--- config.mk ---
export PLATFORM = asap7
export DESIGN_NAME = instr_fetch_unit
export DESIGN_NICKNAME = d
export VERILOG_FILES = /design/src/rtl/instr_fetch_unit.sv
export SDC_FILE = /design/constraint.sdc
export NUM_CORES = 1
export LEC_CHECK = 0
export BUFFER_PORTS_ARGS = -buffer_cell BUFx2_ASAP7_75t_R
export CORE_MARGIN = 0.75
export CORE_UTILIZATION = 53
export CORNER = TC
export DETAILED_ROUTE_END_ITERATION = 12
export HOLD_SLACK_MARGIN = 8.0
export PLACE_DENSITY = 0.84
export SLEW_MARGIN = 10
export SYNTH_ARGS = -nofsm -noshare
export SYNTH_HDL_FRONTEND = slang
export SYNTH_SLANG_ARGS = --single-unit
--- constraint.sdc ---
# times in ps, capacitances in fF
create_clock -name clk -period 260 [get_ports clk]
set_input_delay 39 -clock clk [delete_from_list [all_inputs] [get_ports clk]]
set_output_delay 39 -clock clk [all_outputs]
set_load 5 [all_outputs]
--- src/rtl/instr_fetch_unit.sv ---
// Instruction fetch: program counter plus a small prefetch FIFO feeding decode over valid/ready.
// Fetch-to-head latency is 1 cycle. Fetch stalls while the FIFO is full and not popping. Start and redirect flush the FIFO.
module instr_fetch_unit #(
  parameter int unsigned ADDR_W     = 8,
  parameter int unsigned DATA_W     = 8,
  parameter int unsigned FIFO_DEPTH = 2,
  parameter int unsigned RESET_PC   = 0
) (
  input  logic              clk,
  input  logic              rst_n,
  input  logic              start,
  input  logic              stop,
  output logic [ADDR_W-1:0] imem_addr,
  input  logic [DATA_W-1:0] imem_instr,
  input  logic              redirect_valid,
  input  logic [ADDR_W-1:0] redirect_addr,
  output logic              out_valid,
  input  logic              out_ready,
  output logic [DATA_W-1:0] out_instr,
  output logic [ADDR_W-1:0] out_pc,
  output logic              busy
);

  localparam int unsigned PTR_W = $clog2(FIFO_DEPTH);
  localparam int unsigned CNT_W = PTR_W + 1;

  localparam logic [0:0] ST_IDLE = 1'b0;
  localparam logic [0:0] ST_RUN  = 1'b1;

  localparam logic [ADDR_W-1:0] PC_RST   = ADDR_W'(RESET_PC);
  localparam logic [CNT_W-1:0]  CNT_FULL = CNT_W'(FIFO_DEPTH);

  logic [0:0]        state_q, state_d;
  logic [ADDR_W-1:0] pc_q, pc_d;
  logic [CNT_W-1:0]  count_q, count_d;
  logic [PTR_W-1:0]  rd_ptr_q, rd_ptr_d;
  logic [PTR_W-1:0]  wr_ptr_q, wr_ptr_d;

  logic [ADDR_W-1:0] pc_mem_q    [FIFO_DEPTH];
  logic [DATA_W-1:0] instr_mem_q [FIFO_DEPTH];

  logic flush;
  logic pop;
  logic push;

  assign flush = start | redirect_valid;
  assign pop   = out_valid & out_ready;
  // stop is sampled at the same edge as the fetch, so that fetch is suppressed.
  assign push  = (state_q == ST_RUN) & ~flush & ~stop & ((count_q != CNT_FULL) | pop);

  always_comb begin
    state_d  = state_q;
    pc_d     = pc_q;
    count_d  = count_q;
    rd_ptr_d = rd_ptr_q;
    wr_ptr_d = wr_ptr_q;

    if (start) begin
      state_d = ST_RUN;
    end else if (stop) begin
      state_d = ST_IDLE;
    end

    if (flush) begin
      count_d  = '0;
      rd_ptr_d = '0;
      wr_ptr_d = '0;
      pc_d     = start ? PC_RST : redirect_addr;
    end else begin
      if (push) begin
        pc_d     = pc_q + ADDR_W'(1);
        wr_ptr_d = wr_ptr_q + PTR_W'(1);
      end
      if (pop) begin
        rd_ptr_d = rd_ptr_q + PTR_W'(1);
      end
      case ({push, pop})
        2'b10:   count_d = count_q + CNT_W'(1);
        2'b01:   count_d = count_q - CNT_W'(1);
        default: count_d = count_q;
      endcase
    end
  end

  always_ff @(posedge clk or negedge rst_n) begin
    if (!rst_n) begin
      state_q  <= ST_IDLE;
      pc_q     <= PC_RST;
      count_q  <= '0;
      rd_ptr_q <= '0;
      wr_ptr_q <= '0;
    end else begin
      state_q  <= state_d;
      pc_q     <= pc_d;
      count_q  <= count_d;
      rd_ptr_q <= rd_ptr_d;
      wr_ptr_q <= wr_ptr_d;
    end
  end

  always_ff @(posedge clk or negedge rst_n) begin
    if (!rst_n) begin
      for (int i = 0; i < int'(FIFO_DEPTH); i++) begin
        pc_mem_q[i]    <= '0;
        instr_mem_q[i] <= '0;
      end
    end else if (push) begin
      pc_mem_q[wr_ptr_q]    <= pc_q;
      instr_mem_q[wr_ptr_q] <= imem_instr;
    end
  end

  assign imem_addr = pc_q;
  assign busy      = (state_q == ST_RUN);
  assign out_valid = (count_q != '0);
  assign out_pc    = pc_mem_q[rd_ptr_q];
  assign out_instr = instr_mem_q[rd_ptr_q];

endmodule

* After elaboration in Yosys (flattened, before gate mapping)
Index checks and enable logic that the tools add are counted.
Word-level totals: bits in registers 45, input bits 22, output and inout port bits 26, logic and storage cells 57
Cells by class: add/subtract/negate cells 5, $lt $le $gt $ge 3, equal/unequal tests 3, multiplexer cells 21, bitwise operators 10, reduce and logical (&&, ||, !) cells 6
Operators by type and width (count):
- 2-to-1 mux 8 bit | 10
- bitwise mux 16 bit | 2
- adder 8 x 1 -> 8 bit (second input constant) | 1
- demux 8 bit (select 1 bit) | 1
- nonzero test 2 bit | 4
- 2-to-1 mux 1 bit | 6
- bitwise AND 1 bit | 4
- greater-or-equal comparator 2 bit (second input constant) | 2
- NOT 1 -> 2 bit | 2
- case mux 2 bit (2 select lines) | 1
- nonzero test 3 bit | 1
- adder 1 bit (second input constant) | 2
- adder 2 x 1 -> 2 bit (second input constant) | 1
- == test 2 x 1 -> 1 bit (second input constant) | 1
- == test 2 bit (second input constant) | 1
- less-than comparator 2 x 1 -> 1 bit (second input constant) | 1
- 2-to-1 mux 2 bit | 1
- != test 2 bit (second input constant) | 1
- NOT 1 bit | 2
- bitwise OR 1 bit | 2
- subtractor 2 x 1 -> 2 bit (second input constant) | 1
- logical AND 1 bit | 1

* Longest topological paths before layout
Gate-level depths: netlist (run 1).
word-level depth 8, depth in mapped cells 6, gate-level depth less buffers 4

* Least setup slack after synthesis (run 1)
Ideal clock, no wire load.
path type register to register, from reg state_q (netlist: busy), to reg instr_mem_q[3] (netlist bit), library setup time 18.8 ps, data arrival time 229.4 ps, data required time 241.2 ps, path slack 11.9 ps, stages on the path, launching flop included 7, path buffers 2, clock period less this slack 248.1 ps, path through DFFASRHQNx1 -> OR4x1 -> BUFx6f -> AOI211x1 -> BUFx6f -> AND2x2 -> AO21x2
Between the ends: cells in the longest elaborated chain, start to end 3
RTL lines:
- from (decl) | RTL line 33 | logic [0:0] state_q, state_d;
- from (signal assigned) | RTL line 93 | state_q <= state_d;
- bitwise AND 1 bit (3 in a row) | RTL line 49 | assign push = (state_q == ST_RUN) & ~flush & ~stop & ((count_q != CNT_FULL) | pop);
- to (signal, indexed assignment) | RTL line 109 | instr_mem_q[wr_ptr_q] <= imem_instr;
- to (decl) | RTL line 40 | logic [DATA_W-1:0] instr_mem_q [FIFO_DEPTH];
No other way between the ends. A chain may end at the register's enable or synchronous reset.

* Final worst setup path (run 1)
from reg rd_ptr_q, to out out_instr[7]
Between the ends: cells in the longest elaborated chain, start to end 4
RTL lines:
- from (decl) | RTL line 36 | logic [PTR_W-1:0] rd_ptr_q, rd_ptr_d;
- from (signal assigned) | RTL line 96 | rd_ptr_q <= rd_ptr_d;
- NOT 1 -> 2 bit (not written as such) | RTL line 117 | assign out_instr = instr_mem_q[rd_ptr_q];
- 2-to-1 mux 8 bit (not written as such) (3 in a row) | RTL line 117
- to (decl) | RTL line 19 | output logic [DATA_W-1:0] out_instr,
No other way between the ends. The select of a mux whose other input is x is not followed.

==> summary.md, run 1 <==
| Metric | Value |
|---|---|
| Run status | finished, violations left |
| Failing checks | negative setup slack |
| Req. time, crit path | 221 ps |
| CP endpoint kind | output port |
| Via/cell ratio | 6.24 |
| Clock sink count | 45 |
| Crit path arrival time | 238 ps |
| Sequential share of power | 0.424 |
| Drt drc | 0 |
| Sw frac | 0.360 |
| Min Tclk post-route | 277 ps |
| Row cnt | 30 |
| Synth top area cells | DFFASRHQNx1 47%, OA21x2 8.2%, NAND2x1 6.7% |
| Post-Syn Instances | 252 |
| Tightest Pin Transition | 196 ps |
| ANT cells | 0 |
| WS Path Type | reg -> out |
| Clock skew | 5.55 ps |
| GRT overflow | 0 |
| Io pins | 48 |
| Final hold viol count | 0 |
| Largest net degree at the start of global routing | 46 |
| Synth Area per Inst | 0.144 µm² |
| Vias in the first global route | 2557 |
| Die W | 9.78 µm |
| Post-synthesis compound-gate area fraction | 0.231 |
| GRT Util Overall | 0.0863 |
| Clock buffer depth | 2 |
| Seq/Total Area, Yosys | 0.470 |
| Final Slew Violations | 0 |
| Final WS setup | -16.9 ps |
| CP Launch Type | flip-flop |
| Final hold slack | 11.5 ps |
| Relative slew slack | 0.387 |
| Distinct cells, synth | 26 |
| HP Class | in -> async |
| Die Y | 9.78 µm |
| Gp weighted congestion | 0.529 |
| Top cell family by delay on the critical path | flip-flops |
| Most common flop cell mapped by yosys | DFFASRHQNx1 |
| Netlist Area Pre-Place | 36.3 µm² |
| ANT nets after route | 0 |
| Routed wire length per instance | 1.62 µm |
| Adder-cell area share of the yosys netlist | 0 |
| NetSw | 0.205 mW |
| Post-synthesis simple-gate area fraction | 0.204 |
| Reg clk slew, reported paths | 45 ps |
| Design Power | 0.569 mW |
| Die area | 95.6 µm² |
| First-pass GRT wire length | 1100 µm |
| Clock power share | 0.190 |
| Initial core utilization | 0.542 |
| XOR/XNOR Fraction of Synth Area | 0.0177 |
| Synthesis-to-finish area growth | 29.5% |
| DR vias | 2715 |
| Root Driver | BUFx2 |
| CP dominant cell by count | BUFx6f |
| Iter 0 DRT Violations | 33 |
| Leakage | 36.0 nW |
| Critical Path Fanout Max | 8 |
| Max cap viols | 0 |
| Core Region | 66.9 µm² |
| Detail Placement HPWL | 473 µm |
| Initial DRT Pass Iterations | 3 |
| Fillers | 333 |
| RSZ-0062 raised after global routing | true |
| Worst skew pair latency | 56 ps |
| Fmax achieved | 3610 MHz |
| Pint | 0.365 mW |
| Slowest-stage cell, CP | DFFASRHQNx1 |
| Htree depth | 2 |
| Max VDD drop | 2980 µV |
| Port bufs | 47 |
| Setup WS pre-CTS | 6.29 ps |
| CTS tree | done |
| Fin crit share | 1.07 |
| Layout cell share with drive strength beyond 1 | 0.472 |
| Cell Chain, Critical Path | BUFx3 -> BUFx6f -> NAND2x1 -> OA21x2 -> BUFx6f |
| # nets final | 396 |
| Comb pwr share | 0.386 |
| CTS buffer count | 5 |
| Max incr delay on CP | 74 ps |
| Routed WL | 703 µm |
| CP bufs+invs | 3 |
| Synthesis Warnings | 1 |
| Cell taking the most area after synthesis | DFFASRHQNx1 |
| FF+latch count, synth | 45 |
| Pwr Density | 12100 mW/mm² |
| Final setup vio count | 29 |
| Yosys top cell area share | 0.470 |
| Largest family of logic cells by synthesized area | compound AO/OA/AOI/OAI gates |
| Ys async rst share | 1.00 |
[synthesized netlist by cell type (6+ instances only)]
cell and count:
AO21x1 7, BUFx6f 6, NAND2x1 28, OA21x2 29
AND2x2 19, INVx1 31, AO21x2 13, NOR2x1 12
OR2x2 6, DFFASRHQNx1 45, AOI21x1 10
[power groups by stage]
stage	registers, mW	logic (mW)	clock network (mW)
2_1_floorplan	0.244	0.151	0
3_3_place_gp	0.245	0.194	0
3_5_place_dp	0.246	0.197	0
4_1_cts	0.240	0.208	0.109
5_1_grt	0.244	0.228	0.115
6_report	0.241	0.220	0.108
[worst paths after layout]
kind	start	to	slack, ps	cells past startpoint
max reg2reg	busy$_DFFE_PN0P_	instr_mem_q[15]$_DFFE_PN0P_	-7	6
min in group clk	redirect_addr[0]	imem_addr[0]$_DFFE_PN0P_	14	3
min reg2reg	pc_mem_q[10]$_DFFE_PN0P_	pc_mem_q[10]$_DFFE_PN0P_	57	1
max	rd_ptr_q$_DFFE_PN0P_	out_instr[7]	-17	5
min	rst_n	instr_mem_q[1]$_DFFE_PN0P_	12	1
max in group asynchronous	rst_n	imem_addr[2]$_DFFE_PN0P_	204	1
[timing repair]
item	in CTS	in global routing
cloned	0	5
endpoints found under the hold margin	8	0
setup buffers	2	8
hold buffers	8	0
gates resized for setup	18	24
pin swaps	0	5
endpoints found under the setup margin	17	33
[layout by cell type (no fill, tap or decap), types with 5 or more instances in the layout]
cell	netlist	routed
AO21x2	13	13
AO21x1	7	7
AO32x1	5	5
BUFx3	2	33
NAND2x1	28	27
OA211x2	5	5
TIEHIx1	1	45
BUFx6f	6	7
INVx1	31	31
BUFx2	5	44
DFFASRHQNx1	45	45
AOI21x1	10	10
OR2x2	6	6
NOR2x2	1	5
NOR2x1	12	8
AOI211x1	5	5
AND2x2	19	19
OA21x2	29	29
[per-layer routing]
metal	GRT usage	routed length, µm	up-vias	part of all wire
M2	0.180	244	1460	0.35
M5	0.0302	25	0	0.036
M3	0.188	366	184	0.52
M7	0	0	-	0
M1	-	-	1030	-
M4	0.0205	66	41	0.094
M6	0	0	0	0
[cell type report]
class / count / area, µm² / share of cell area
well taps: 60 / 1.75 / 0.0372
clock buffers: 6 / 0.569 / 0.0121
inverters: 31 / 1.36 / 0.0288
multi-input cells: 162 / 16.7 / 0.356
repair buffers: 84 / 7.42 / 0.158
flip-flops and latches: 45 / 17.1 / 0.363
tie cells: 45 / 1.97 / 0.0419
clock inverters: 2 / 0.146 / 0.00310
[cell families (layout without fill, tap and decap cells)]
family                 Yosys count  count (layout)
AND/OR/NAND/NOR                 82              82
flip-flops                      45              45
buffers and inverters           44             123
AO/OA/AOI/OAI                   76              76
other                            1              45
XOR/XNOR                         4               4
[flip-flops by register name (all words and copies together), names as in the netlist]
register     flops
busy             1
count_q          2
imem_addr        8
instr_mem_q     16
pc_mem_q        16
rd_ptr_q         1
wr_ptr_q         1
[stage by stage]
step	cells	cell area (µm²)	utilization	TNS [ps]
4_1_cts	422	45.2	0.675	-212
5_1_grt	435	47.0	0.702	-526
3_3_place_gp	404	43.4	0.648	0
2_1_floorplan	296	38.2	-	0
6_report	435	47.0	0.702	-247
3_5_place_dp	404	43.4	0.648	0
Note: power is estimated with default switching activity, not from simulation.
==> inputs of run 2 (changes only) <==
ABC_AREA = 1   (was not set)
==> run 2 against run 1 <==
The run still ends with negative setup slack unresolved. Non-clock buffer count decreased by 10. Combinational power is 20% higher. Maximum frequency increased by 1.6%. Synthesized area rose by 2.4%. Flip-flop and latch count unchanged. Setup slack gained 4.3 ps. Clock skew is 0.30 ps lower. Die area grew 2.0%. Wire length is 12% lower. Via count shrank 6.5%. Global-route usage decreased by 0.37 points. Sequential share of layout area increased by 0.56 points.
==> summary.md, run 2 <==
| Metric | Value |
|---|---|
| Min Tclk post-route | 273 ps (was 277 ps) |
| Drt drc | 0 (unchanged) |
| Clock buffer depth | 2 (unchanged) |
| Distinct cells, synth | 26 (unchanged) |
| Final WS setup | -12.6 ps (was -16.9 ps) |
| Routed M2 length | 232 µm (was 244 µm) |
| WL M3 | 316 µm (was 366 µm) |
| Clock sink count | 45 (unchanged) |
| Vias in the first global route | 2532 (was 2557) |
| Synth cell count leaders | 45 x DFFASRHQNx1, 33 x INVx1, 31 x NOR2x1, 30 x NAND2x1, 20 x AOI21x1 (was 45 x DFFASRHQNx1, 31 x INVx1, 29 x OA21x2, 28 x NAND2x1, 19 x AND2x2) |
| Routed wire length per instance | 1.42 µm (was 1.62 µm) |
| ANT cells | 0 (unchanged) |
| CP endpoint kind | output port (unchanged) |
| Final setup vio count | 16 (was 29) |
| Worst skew pair latency | 55 ps (was 56 ps) |
| Detail Placement HPWL | 459 µm (was 473 µm) |
| Max cap viols | 0 (unchanged) |
| Die Y | 9.87 µm (was 9.78 µm) |
| CP Launch Type | flip-flop (unchanged) |
| Synth Area per Inst | 0.141 µm² (was 0.144 µm²) |
| Leakage | 32.0 nW (was 36.0 nW) |
| Largest net degree at the start of global routing | 46 (unchanged) |
| HP Class | in -> reg (was in -> async) |
| Clock skew | 5.25 ps (was 5.55 ps) |
| Top-count cell post-synth | DFFASRHQNx1 (unchanged) |
| Synth top area cells | DFFASRHQNx1 46%, NOR2x1 7.3%, NAND2x1 7.1% (was DFFASRHQNx1 47%, OA21x2 8.2%, NAND2x1 6.7%) |
| Seq/Total Area, Yosys | 0.459 (was 0.470) |
| Pwr Density | 13900 mW/mm² (was 12100 mW/mm²) |
| Via/cell ratio | 5.82 (was 6.24) |
| Tightest Pin Transition | 198 ps (was 196 ps) |
| Initial DRT Pass Iterations | 3 (unchanged) |
| Fillers | 364 (was 333) |
| Gp weighted congestion | 0.540 (was 0.529) |
| Setup WS pre-CTS | 8.33 ps (was 6.29 ps) |
| Htree depth | 2 (unchanged) |
| Synthesis Warnings | 1 (unchanged) |
| Die W | 9.87 µm (was 9.78 µm) |
| CTS buffer count | 5 (unchanged) |
| Max VDD drop | 3270 µV (was 2980 µV) |
| Failing checks | negative setup slack (unchanged) |
| Relative slew slack | 0.382 (was 0.387) |
| Run status | finished, violations left (unchanged) |
| Ys async rst share | 1.00 (unchanged) |
| Layout cell share with drive strength beyond 1 | 0.348 (was 0.472) |
| Routed WL | 618 µm (was 703 µm) |
| Most common flop cell mapped by yosys | DFFASRHQNx1 (unchanged) |
| Initial core utilization | 0.552 (was 0.542) |
| CTS tree | done (unchanged) |
| Yosys top cell area share | 0.459 (was 0.470) |
| Critical Path Fanout Max | 3 (was 8) |
| Reg clk slew, reported paths | 39 ps (was 45 ps) |
| Req. time, crit path | 221 ps (about the same) |
| Core Region | 67.4 µm² (was 66.9 µm²) |
| Port bufs | 47 (unchanged) |
| Synthesis-to-finish area growth | 24.6% (was 29.5%) |
| Netlist Area Pre-Place | 37.2 µm² (was 36.3 µm²) |
| Final core occ | 0.687 (was 0.702) |
| Setup TNS | -85.7 ps (was -247 ps) |
| Fin crit share | 1.05 (was 1.07) |
| Leading cell types in the layout, fill and taps excluded | 47 x BUFx2, 45 x DFFASRHQNx1, 45 x TIEHIx1, 32 x INVx1, 31 x NOR2x1 (was 45 x DFFASRHQNx1, 45 x TIEHIx1, 44 x BUFx2, 33 x BUFx3, 31 x INVx1) |
| FF+latch count, synth | 45 (unchanged) |
| GRT overflow | 0 (unchanged) |
| Cell taking the most area after synthesis | DFFASRHQNx1 (unchanged) |
| Final hold slack | 10.7 ps (was 11.5 ps) |
| Post-Syn Instances | 263 (was 252) |
| # nets final | 398 (was 396) |
| RSZ-0062 raised after global routing | true (unchanged) |
| Commonest non-fill, non-tap cell in the layout | BUFx2 |
| Die area | 97.5 µm² (was 95.6 µm²) |
| Final Slew Violations | 0 (unchanged) |
| Final hold viol count | 0 (unchanged) |
| WS Path Type | reg -> out (unchanged) |
| Iter 0 DRT Violations | 41 (was 33) |
| GRT Util Overall | 0.0826 (was 0.0863) |
| Crit path arrival time | 234 ps (was 238 ps) |
| Row cnt | 30 (unchanged) |
| Placed cell areas | 44.2 µm² (was 43.4 µm²) |
| M4 Routed Length | 50 µm (was 66 µm) |
| DR vias | 2538 (was 2715) |
| Final instance area | 46.3 µm² (was 47.0 µm²) |
| ANT nets after route | 0 (unchanged) |
| Fmax achieved | 3670 MHz (was 3610 MHz) |
| R2R Setup Slk | 5 ps (was -7 ps) |
| Io pins | 48 (unchanged) |
| First-pass GRT wire length | 1060 µm (was 1100 µm) |
| Root Driver | BUFx2 (unchanged) |
## run 2: cell types whose count changed after synthesis, sizes merged, moves of 4 or more
cell    change
NOR2       +20
OAI21      +13
AND2       -11
AOI21      +10
OA21       -10
OR2         -8
AO21        +5
AO32        -5
AOI211      -5
OA211       -5
OR4         -5
INV         +4
NAND2       +4
## run 2: path summary, 6_finish.rpt
check	start	to	cells after the start
min reg2reg	imem_addr[2]$_DFFE_PN0P_	imem_addr[2]$_DFFE_PN0P_	1
max in group asynchronous	rst_n	pc_mem_q[13]$_DFFE_PN0P_	1
max reg2reg	busy$_DFFE_PN0P_	instr_mem_q[13]$_DFFE_PN0P_	6
min	redirect_addr[4]	imem_addr[4]$_DFFE_PN0P_	4
max	rd_ptr_q$_DFFE_PN0P_	out_instr[5]	5
min in group asynchronous	rst_n	count_q[1]$_DFFE_PN0P_	1
## run 2: through the flow
stage,cells,power [mW]
3_3_place_gp,413,0.532
4_1_cts,433,0.645
5_1_grt,436,0.665
6_report,436,0.643
2_1_floorplan,307,0.481
3_5_place_dp,413,0.535
## run 2: metal layers
metal,vias up,global-route usage,share of wire
M5,0,0.0268,0.031
M2,1366,0.181,0.38
M3,124,0.172,0.51
M1,1019,-,-
M7,-,0,0
M4,29,0.0228,0.081
M6,0,0,0
## run 2: final cells by class
class / instances / area [µm²] / area share
repair buffers: 74 / 6.09 / 0.132
tie cells: 45 / 1.97 / 0.0425
clock inverters: 1 / 0.0729 / 0.00157
clock buffers: 6 / 0.569 / 0.0123
well taps: 60 / 1.75 / 0.0378
flip-flops and latches: 45 / 17.1 / 0.369
multi-input cells: 170 / 17.2 / 0.371
inverters: 35 / 1.59 / 0.0343
## run 2: kinds of logic (layout without fill, tap and decap cells)
| logic type | count (synthesis) | after routing | share of synthesized area |
|---|---|---|---|
| XOR/XNOR | 1 | 1 | 0.00432 |
| AO/OA/AOI/OAI | 81 | 81 | 0.235 |
| buffers and inverters | 47 | 116 | 0.0773 |
| flip-flops | 45 | 45 | 0.459 |
| other | 1 | 45 | 0.00118 |
| AND/OR/NAND/NOR | 88 | 88 | 0.223 |
## run 2: power by group
| group | leakage (nW) | internal [mW] | switching [mW] |
|---|---|---|---|
| Sequential | 8.06 | 0.239 | 0.0375 |
| Clock | 0.725 | 0.0374 | 0.0642 |
| Combinational | 23.2 | 0.129 | 0.136 |
## run 2: what timing repair did
item                                   in CTS  in global routing
hold buffers                               10                  1
resized for setup                          17                  0
setup buffers                               3                  2
endpoints found under the hold margin      17                  1
pin swaps                                   1                  2
setup endpoints to repair                  16                 25
## run 2: worst max-delay path, stage by stage, from the launching register on
cell,delay [ps]
DFFASRHQNx1,72
BUFx3,28
BUFx3,19
AND2x2,20
AOI21x1,13
BUFx3,26
==> inputs of run 3 (changes only) <==
CORE_MARGIN = not set   (was 0.75)
==> run 3 against run 2 <==
The run still ends with negative setup slack unresolved. Non-clock buffer count increased by 4. Flip-flop and latch count unchanged. Highest routed layer unchanged. Critical path depth is the same. Sequential power hardly changed. Largest power group unchanged. Wire length grew 9.1%. Global-route usage down 0.25 points.
==> summary.md, run 3 (same netlist as run 2, synthesis figures left out) <==
| Metric | Value |
|---|---|
| DR vias | 2643 (was 2538) |
| Core Region | 67.4 µm² (unchanged) |
| Iter 0 DRT Violations | 85 (was 41) |
| Htree depth | 2 (unchanged) |
| Gp weighted congestion | 0.538 (was 0.540) |
| Final core occ | 0.706 (was 0.687) |
| Largest net degree at the start of global routing | 46 (unchanged) |
| Max incr delay on CP | 69 ps (was 72 ps) |
| GRT Util Overall | 0.0801 (was 0.0826) |
| Relative slew slack | 0.367 (was 0.382) |
| Setup TNS | -127 ps (was -85.7 ps) |
| HP Class | in -> reg (unchanged) |
| Drt drc | 0 (unchanged) |
| Min Tclk post-route | 269 ps (was 273 ps) |
| Cell Chain, Critical Path | BUFx6f -> BUFx3 -> AND2x2 -> AOI21x1 -> BUFx3 (was BUFx3 -> BUFx3 -> AND2x2 -> AOI21x1 -> BUFx3) |
| Max VDD drop | 3660 µV (was 3270 µV) |
| Final WS setup | -9.19 ps (was -12.6 ps) |
| CTS buffer count | 5 (unchanged) |
| ANT cells | 0 (unchanged) |
| Io pins | 48 (unchanged) |
| Root Driver | BUFx2 (unchanged) |
| Die W | 10.4 µm (was 9.87 µm) |
| ANT nets after route | 0 (unchanged) |
| Synthesis-to-finish area growth | 28.1% (was 24.6%) |
| Setup WS pre-CTS | 10.5 ps (was 8.33 ps) |
| Non-Filler Instances | 440 (was 436) |
| RSZ-0062 raised after global routing | true (unchanged) |
| Clock sink count | 45 (unchanged) |
| GRT overflow | 0 (unchanged) |
| Max cap viols | 0 (unchanged) |
| Slowest-stage cell, CP | DFFASRHQNx1 (unchanged) |
| Vias in the first global route | 2538 (was 2532) |
| Top cell family by delay on the critical path | buffers and inverters (unchanged) |
| CP Launch Type | flip-flop (unchanged) |
| Commonest non-fill, non-tap cell in the layout | BUFx2 (unchanged) |
| Final hold viol count | 0 (unchanged) |
| # nets final | 402 (was 398) |
| Fin crit share | 1.04 (was 1.05) |
| Die area | 108 µm² (was 97.5 µm²) |
| Tightest Pin Transition | 203 ps (was 198 ps) |
| Routed WL | 674 µm (was 618 µm) |
| Clock skew | 4.62 ps (was 5.25 ps) |
| CP bufs+invs | 3 (unchanged) |
| Detail Placement HPWL | 494 µm (was 459 µm) |
| Fmax achieved | 3710 MHz (was 3670 MHz) |
| Row cnt | 30 (unchanged) |
| Failing checks | negative setup slack (unchanged) |
| Design Power | 0.656 mW (was 0.643 mW) |
| Routed wire length per instance | 1.53 µm (was 1.42 µm) |
| Leakage | 35.2 nW (was 32.0 nW) |
| Final Slew Violations | 0 (unchanged) |
| Die Y | 10.4 µm (was 9.87 µm) |
| Worst skew pair latency | 54 ps (was 55 ps) |
| CP endpoint kind | output port (unchanged) |
| WS Path Type | reg -> out (unchanged) |
| Critical Path Fanout Max | 6 (was 3) |
| Final setup vio count | 16 (unchanged) |
| Reg clk slew, reported paths | 39 ps (about the same) |
| Layout cell share with drive strength beyond 1 | 0.358 (was 0.348) |
| Run status | finished, violations left (unchanged) |
| Crit path arrival time | 230 ps (was 234 ps) |
| Via/cell ratio | 6.01 (was 5.82) |
| Port bufs | 47 (unchanged) |
| First-pass GRT wire length | 1140 µm (was 1060 µm) |
| Initial core utilization | 0.552 (unchanged) |
| Req. time, crit path | 221 ps (about the same) |
| Initial DRT Pass Iterations | 4 (was 3) |
| CTS tree | done (unchanged) |
| Inst Count DP | 413 (unchanged) |
| Clock buffer depth | 2 (unchanged) |
| Leading cell types in the layout, fill and taps excluded | 46 x BUFx2, 45 x DFFASRHQNx1, 45 x TIEHIx1, 32 x INVx1 (was 47 x BUFx2, 45 x DFFASRHQNx1, 45 x TIEHIx1, 32 x INVx1, 31 x NOR2x1) |
| Pwr Density | 13800 mW/mm² (was 13900 mW/mm²) |
| CP dominant cell by count | BUFx3 (unchanged) |
[run 3: cell count changes in the layout (fill, tap and decap cells not counted), sizes merged]
cell	delta
BUF	+4
[run 3: through the flow]
| step | hold WS [ps] | instance area [µm²] |
|---|---|---|
| after floorplan | 17.8 | 39.1 |
| after global placement | 54.3 | 44.2 |
| after detailed placement | 54.8 | 44.2 |
| after CTS | 9.38 | 46.9 |
| after global routing | 8.58 | 47.6 |
| final | 10.2 | 47.6 |
[run 3: cell type report]
class | count | area [µm²]
fill | 339 | 19.8
timing repair buffer | 78 | 6.98
tap | 60 | 1.75
clock inverter | 1 | 0.0729
inverter | 35 | 1.59
multi-input combinational | 170 | 17.6
tie | 45 | 1.97
clock buffer | 6 | 0.569
sequential | 45 | 17.1
[run 3: per-layer routing]
metal,share of wire,wire length (µm),up-vias,track usage
M1,-,-,1027,-
M2,0.36,240,1426,0.181
M3,0.51,346,166,0.167
M4,0.10,70,24,0.0242
M5,0.025,17,0,0.0174
M6,0,0,0,0
M7,0,0,-,0
[run 3: what timing repair did]
item / in CTS / in global routing
gates cloned: 2 / 0
endpoints found under the setup margin: 16 / 31
setup buffers: 3 / 5
pin swaps: 0 / 1
gates resized for setup: 29 / 4
hold endpoints to repair: 17 / 0
hold buffers: 10 / 0
[run 3: final timing paths]
| kind | startpoint | end | slack (ps) | cells past startpoint |
|---|---|---|---|---|
| worst max-delay path | rd_ptr_q$_DFFE_PN0P_ | out_instr[0] | -9 | 5 |
| worst min-delay path | redirect_addr[3] | imem_addr[3]$_DFFE_PN0P_ | 10 | 4 |
| worst max register to register | busy$_DFFE_PN0P_ | instr_mem_q[3]$_DFFE_PN0P_ | 8 | 8 |
| worst min register to register | imem_addr[2]$_DFFE_PN0P_ | imem_addr[2]$_DFFE_PN0P_ | 61 | 1 |
| max in group asynchronous | rst_n | pc_mem_q[10]$_DFFE_PN0P_ | 198 | 1 |
| min in group asynchronous | rst_n | count_q[0]$_DFFE_PN0P_ | 15 | 1 |
[run 3: power by group]
part           internal [mW]  leakage, nW  switching (mW)
combinational          0.137         26.4           0.138
clock                 0.0375        0.725          0.0640
sequential             0.239         8.06          0.0406
[run 3: worst reg2reg max path, stage delays in order, from the launching register on]
cell         delay, ps
DFFASRHQNx1         69
NOR2x1              26
NAND2x2             26
INVx3               11
NAND2x2             20
NOR2x2              27
BUFx6f              31
NOR2x1              12
AO21x2              17
